===== src/rtl/spi_ram_pkg.sv =====
// Shared constants for the SPI-to-RAM command controller: command codes,
// FSM state encodings and payload width.
package spi_ram_pkg;

  localparam int PAYLOAD_W = 8;

  localparam logic [1:0] CMD_WR_ADDR = 2'b00;
  localparam logic [1:0] CMD_WR_DATA = 2'b01;
  localparam logic [1:0] CMD_RD_ADDR = 2'b10;
  localparam logic [1:0] CMD_RD_DATA = 2'b11;

  localparam logic [1:0] ST_IDLE      = 2'd0;
  localparam logic [1:0] ST_WRITE     = 2'd1;
  localparam logic [1:0] ST_READ_REQ  = 2'd2;
  localparam logic [1:0] ST_READ_WAIT = 2'd3;

  typedef enum logic [1:0] {
    IDLE      = ST_IDLE,
    WRITE     = ST_WRITE,
    READ_REQ  = ST_READ_REQ,
    READ_WAIT = ST_READ_WAIT
  } state_t;

endpackage


===== src/rtl/spi_ram_ctrl.sv =====
// Decodes 10-bit SPI words into RAM address loads, writes and reads; one access
// in flight at a time, read data returned 2 clocks after the command edge.
module spi_ram_ctrl
  import spi_ram_pkg::*;
#(
  parameter int MEM_DEPTH = 256,
  parameter int ADDR_SIZE = 8
) (
  input  logic                 clk,
  input  logic                 rst,
  input  logic                 rx_valid,
  input  logic [9:0]           rx_data,
  output logic [7:0]           tx_data,
  output logic                 tx_valid,
  output logic                 mem_en,
  output logic                 mem_we,
  output logic [ADDR_SIZE-1:0] mem_addr,
  output logic [7:0]           mem_wdata,
  input  logic [7:0]           mem_rdata,
  output logic                 busy,
  output logic                 err
);

  state_t               state;
  logic [ADDR_SIZE-1:0] wr_ptr;
  logic [ADDR_SIZE-1:0] rd_ptr;
  logic                 rd_armed;
  logic [1:0]           cmd;
  logic [PAYLOAD_W-1:0] payload;

  assign cmd     = rx_data[9:8];
  assign payload = rx_data[PAYLOAD_W-1:0];

  // Pointers wrap silently from the last RAM word back to 0.
  function automatic logic [ADDR_SIZE-1:0] ptr_next(input logic [ADDR_SIZE-1:0] p);
    return (p == ADDR_SIZE'(MEM_DEPTH - 1)) ? '0 : p + ADDR_SIZE'(1);
  endfunction

  always_ff @(posedge clk or posedge rst) begin
    if (rst) begin
      state     <= IDLE;
      wr_ptr    <= '0;
      rd_ptr    <= '0;
      rd_armed  <= 1'b0;
      tx_data   <= '0;
      tx_valid  <= 1'b0;
      mem_en    <= 1'b0;
      mem_we    <= 1'b0;
      mem_addr  <= '0;
      mem_wdata <= '0;
      busy      <= 1'b0;
      err       <= 1'b0;
    end else begin
      err      <= 1'b0;
      tx_valid <= 1'b0;
      case (state)
        IDLE: begin
          if (rx_valid) begin
            case (cmd)
              CMD_WR_ADDR: wr_ptr <= ADDR_SIZE'(payload);
              CMD_WR_DATA: begin
                mem_en    <= 1'b1;
                mem_we    <= 1'b1;
                mem_addr  <= wr_ptr;
                mem_wdata <= payload;
                busy      <= 1'b1;
                state     <= WRITE;
              end
              CMD_RD_ADDR: begin
                rd_ptr   <= ADDR_SIZE'(payload);
                rd_armed <= 1'b1;
              end
              default: begin
                if (rd_armed) begin
                  mem_en   <= 1'b1;
                  mem_we   <= 1'b0;
                  mem_addr <= rd_ptr;
                  busy     <= 1'b1;
                  state    <= READ_REQ;
                end else begin
                  err <= 1'b1;
                end
              end
            endcase
          end
        end
        WRITE: begin
          mem_en <= 1'b0;
          mem_we <= 1'b0;
          busy   <= 1'b0;
          wr_ptr <= ptr_next(wr_ptr);
          state  <= IDLE;
        end
        READ_REQ: begin
          mem_en <= 1'b0;
          rd_ptr <= ptr_next(rd_ptr);
          state  <= READ_WAIT;
        end
        READ_WAIT: begin
          tx_data  <= mem_rdata;
          tx_valid <= 1'b1;
          busy     <= 1'b0;
          state    <= IDLE;
        end
        default: state <= IDLE;
      endcase
      // A word arriving mid-access is discarded; the access itself carries on.
      if (rx_valid && state != IDLE) err <= 1'b1;
    end
  end

endmodule


===== config.mk =====
export PLATFORM = asap7
export DESIGN_NAME = spi_ram_ctrl
export DESIGN_NICKNAME = d
export VERILOG_FILES = /design/src/rtl/spi_ram_pkg.sv /design/src/rtl/spi_ram_ctrl.sv
export SDC_FILE = /design/constraint.sdc
export NUM_CORES = 1
export LEC_CHECK = 0
export BUFFER_PORTS_ARGS = -buffer_cell BUFx3_ASAP7_75t_R
export CAP_MARGIN = 20
export CORE_MARGIN = 2
export CORE_UTILIZATION = 30
export CORNER = TC
export DETAILED_ROUTE_END_ITERATION = 8
export PLACE_DENSITY = 0.46
export SYNTH_ARGS = -nofsm -noshare
export SYNTH_HDL_FRONTEND = slang
export SYNTH_SLANG_ARGS = --single-unit

===== constraint.sdc =====
# times in ps, capacitances in fF
create_clock -name clk -period 310 [get_ports clk]
set_clock_uncertainty 20 [all_clocks]
set_input_delay 31 -clock clk [delete_from_list [all_inputs] [get_ports clk]]
set_output_delay 31 -clock clk [all_outputs]
set_load 2 [all_outputs]

==> results.json <==
{
  "status": "complete, no violations",
  "grt_pass1_wl_um": 1440,
  "clk_pin_slew_ps": 30,
  "num_io_pins": 50,
  "htree_levels": 2,
  "start_kind": "flop",
  "power_density_nw_per_um2": 19600,
  "p_leak_nw": 33.4,
  "timing.setup.tns_ps": 0,
  "num_vias": 3003,
  "grt_use_m3_pct": 9.54,
  "grt_pass1_vias": 2772,
  "cap_violations": 0,
  "setup_viol": 0,
  "cts_tree": "done",
  "synth-seq-cells": 48,
  "finalCriticalPeriod_ps": 295,
  "drc": 0,
  "diodes": 0,
  "cts_setup_buffers": 0,
  "fmax_ghz": 3.39,
  "hold_viol": 0,
  "die-area_um2": 234,
  "grt_max_degree": 49,
  "min_path_type": "in -> reg",
  "cts_buffers": 5,
  "vias_per_cell": 6.17,
  "maxSlewHeadroom_pct": 32.6,
  "ys_warn_count": 1,
  "root_buffer": "BUFx4",
  "die_x_um": 15.3,
  "max_slew.worst_pin.slew_ps": 216,
  "finalCritPeriodShare_pct": 95.3,
  "core_region_area_um2": 124,
  "postRouteAntennaNets": 0,
  "busiest_layer": "M2",
  "drtIter0Drc": 63,
  "io_buffer_count": 49,
  "crit_type": "reg -> reg",
  "mostFrequentLayoutCells": "BUFx3 (55), INVx1 (51), DFFASRHQNx1 (48), TIEHIx1 (48), AO21x1 (32)",
  "required_ps": 332,
  "dp_hpwl_um": 677,
  "fin_nets": 425,
  "use_m2_pct": 10.9,
  "mappedNetlistArea_um2": 38.3,
  "final_common_cell": "BUFx3",
  "grtUsagem4_pct": 1.48,
  "clk_path_buf_depth": 2,
  "path_cells": "BUFx3 > AO32x1 > OA21x2 > OA222x2",
  "finalMaxSlewViolations": 0,
  "cts_sinks": 48,
  "grt_setup_unrepaired": "false",
  "end_kind": "flop",
  "slowest_stage": "DFFASRHQNx1",
  "cpPeakStageDelay_ps": 91,
  "routed_wl_um": 926,
  "path_max_fanout": 8,
  "gp_congestion": 0.592,
  "yosysUniqueCellTypes": 27,
  "synth.avg_cell_area_um2": 0.137,
  "worst_ep_arrival_time_ps": 318,
  "groute.usage.overall_pct": 4.82,
  "num_rows": 41,
  "wire_per_inst_um": 1.90,
  "area_growth_pct": 28.1,
  "grt-ovfl-total": 0,
  "die_h_um": 15.3,
  "syn_inst": 280,
  "post-route-util_pct": 39.5,
  "ys_seq_area_share_pct": 47.5,
  "ir_worst_vdd_mv": 8.03,
  "drt-pass1-iter-count": 2,
  "initial_utilization_pct": 30.8,
  "insertion_delay_ps": 60,
  "drive_gt1_share_pct": 36.0
}
sequential cells by signal, summed over array words and instances (netlist names):
| name | cells |
|---|---|
| state | 2 |
| mem_wdata | 8 |
| busy | 1 |
| rd_armed | 1 |
| tx_valid | 1 |
| err | 1 |
| wr_ptr | 8 |
| mem_en | 1 |
| tx_data | 8 |
| mem_addr | 8 |
| mem_we | 1 |
| rd_ptr | 8 |
stage by stage:
step / setup WS [ps] / instance area (µm²) / total power, mW / hold slack [ps] / cells
6_report: 14.6 / 49.1 / 0.961 / 2.99 / 487
5_1_grt: 6.48 / 49.1 / 1.00 / 0.971 / 487
4_1_cts: 3.37 / 49.0 / 0.971 / 2.19 / 487
3_5_place_dp: 8.13 / 46.2 / 0.864 / 38.1 / 451
3_3_place_gp: 10.9 / 46.2 / 0.864 / 37.0 / 451
2_1_floorplan: 59.8 / 40.4 / 0.735 / 13.9 / 327
power breakdown:
part	internal, mW	switching, mW
clock	0.0347	0.0653
sequential	0.297	0.0649
combinational	0.258	0.241
cell type report:
| type | count | area [µm²] |
|---|---|---|
| fill | 683 | 75.3 |
| tap | 82 | 2.39 |
| inverter | 55 | 2.49 |
| timing repair buffer | 83 | 6.85 |
| multi-input combinational | 163 | 16.2 |
| clock inverter | 3 | 0.277 |
| clock buffer | 5 | 0.510 |
| tie | 48 | 2.10 |
| sequential | 48 | 18.2 |
critical path: cells and delay by family, from the launching register on:
family	cells	cell delay, ps
compound gates	3	129
buf+inv	1	36
flops	1	91
cell families (layout without fill, tap and decap cells):
family                 Yosys count  count (layout)  synth area share [%]
AOI/OAI and AO/OA               90              90                  24.7
other                            1              48                 0.114
buffers and inverters           68             146                  9.97
and+or+nand+nor                 73              73                  17.7
DFF                             48              48                  47.5
path summary, 6_finish.rpt:
| check | from | cells after the start | endpoint | slack (ps) |
|---|---|---|---|---|
| worst max-delay path | state[0] | 4 | rd_ptr[3] | 15 |
| worst min-delay path | rx_data[6] | 4 | wr_ptr[6] | 3 |
| worst max register to register | state[0] | 4 | rd_ptr[3] | 15 |
| worst min register to register | mem_we | 1 | mem_we | 36 |
| max in group asynchronous | rst | 3 | mem_wdata[3] | 213 |
| min in group asynchronous | rst | 3 | mem_addr[1] | 11 |
per-layer routing:
layer | vias up | routed length, µm
M1 | 1148 | -
M2 | 1669 | 395
M3 | 150 | 433
M4 | 32 | 60
M5 | 2 | 31
M6 | 2 | 0
M7 | - | 3
cell usage after synthesis, drive strengths merged:
master     instances  area share [%]
INV               55             6.4
DFFASRHQN         48              48
AO21              32             7.3
OA21              28             7.5
NAND2             15             3.4
OR3               15             3.4
NOR2              14             3.2
BUF               13             3.5
AO32               8             2.4
OA211              7             2.1
OAI21              7             2.1
AND3               6             1.4
OR2                6             1.4
AND2               5             1.1
OR4                5             1.3
AND5               4             1.7
AND4               3            0.80
OA222              3             1.4
AO221              2            0.76
AOI21              2            0.61
AO222              1            0.46
TIEHI              1            0.11
timing repair:
action,CTS,global route
hold endpoints to repair,33,0
setup endpoints to repair,0,2
gates resized for setup,0,1
hold buffers,28,0
Power figures use the tool's default switching activity.
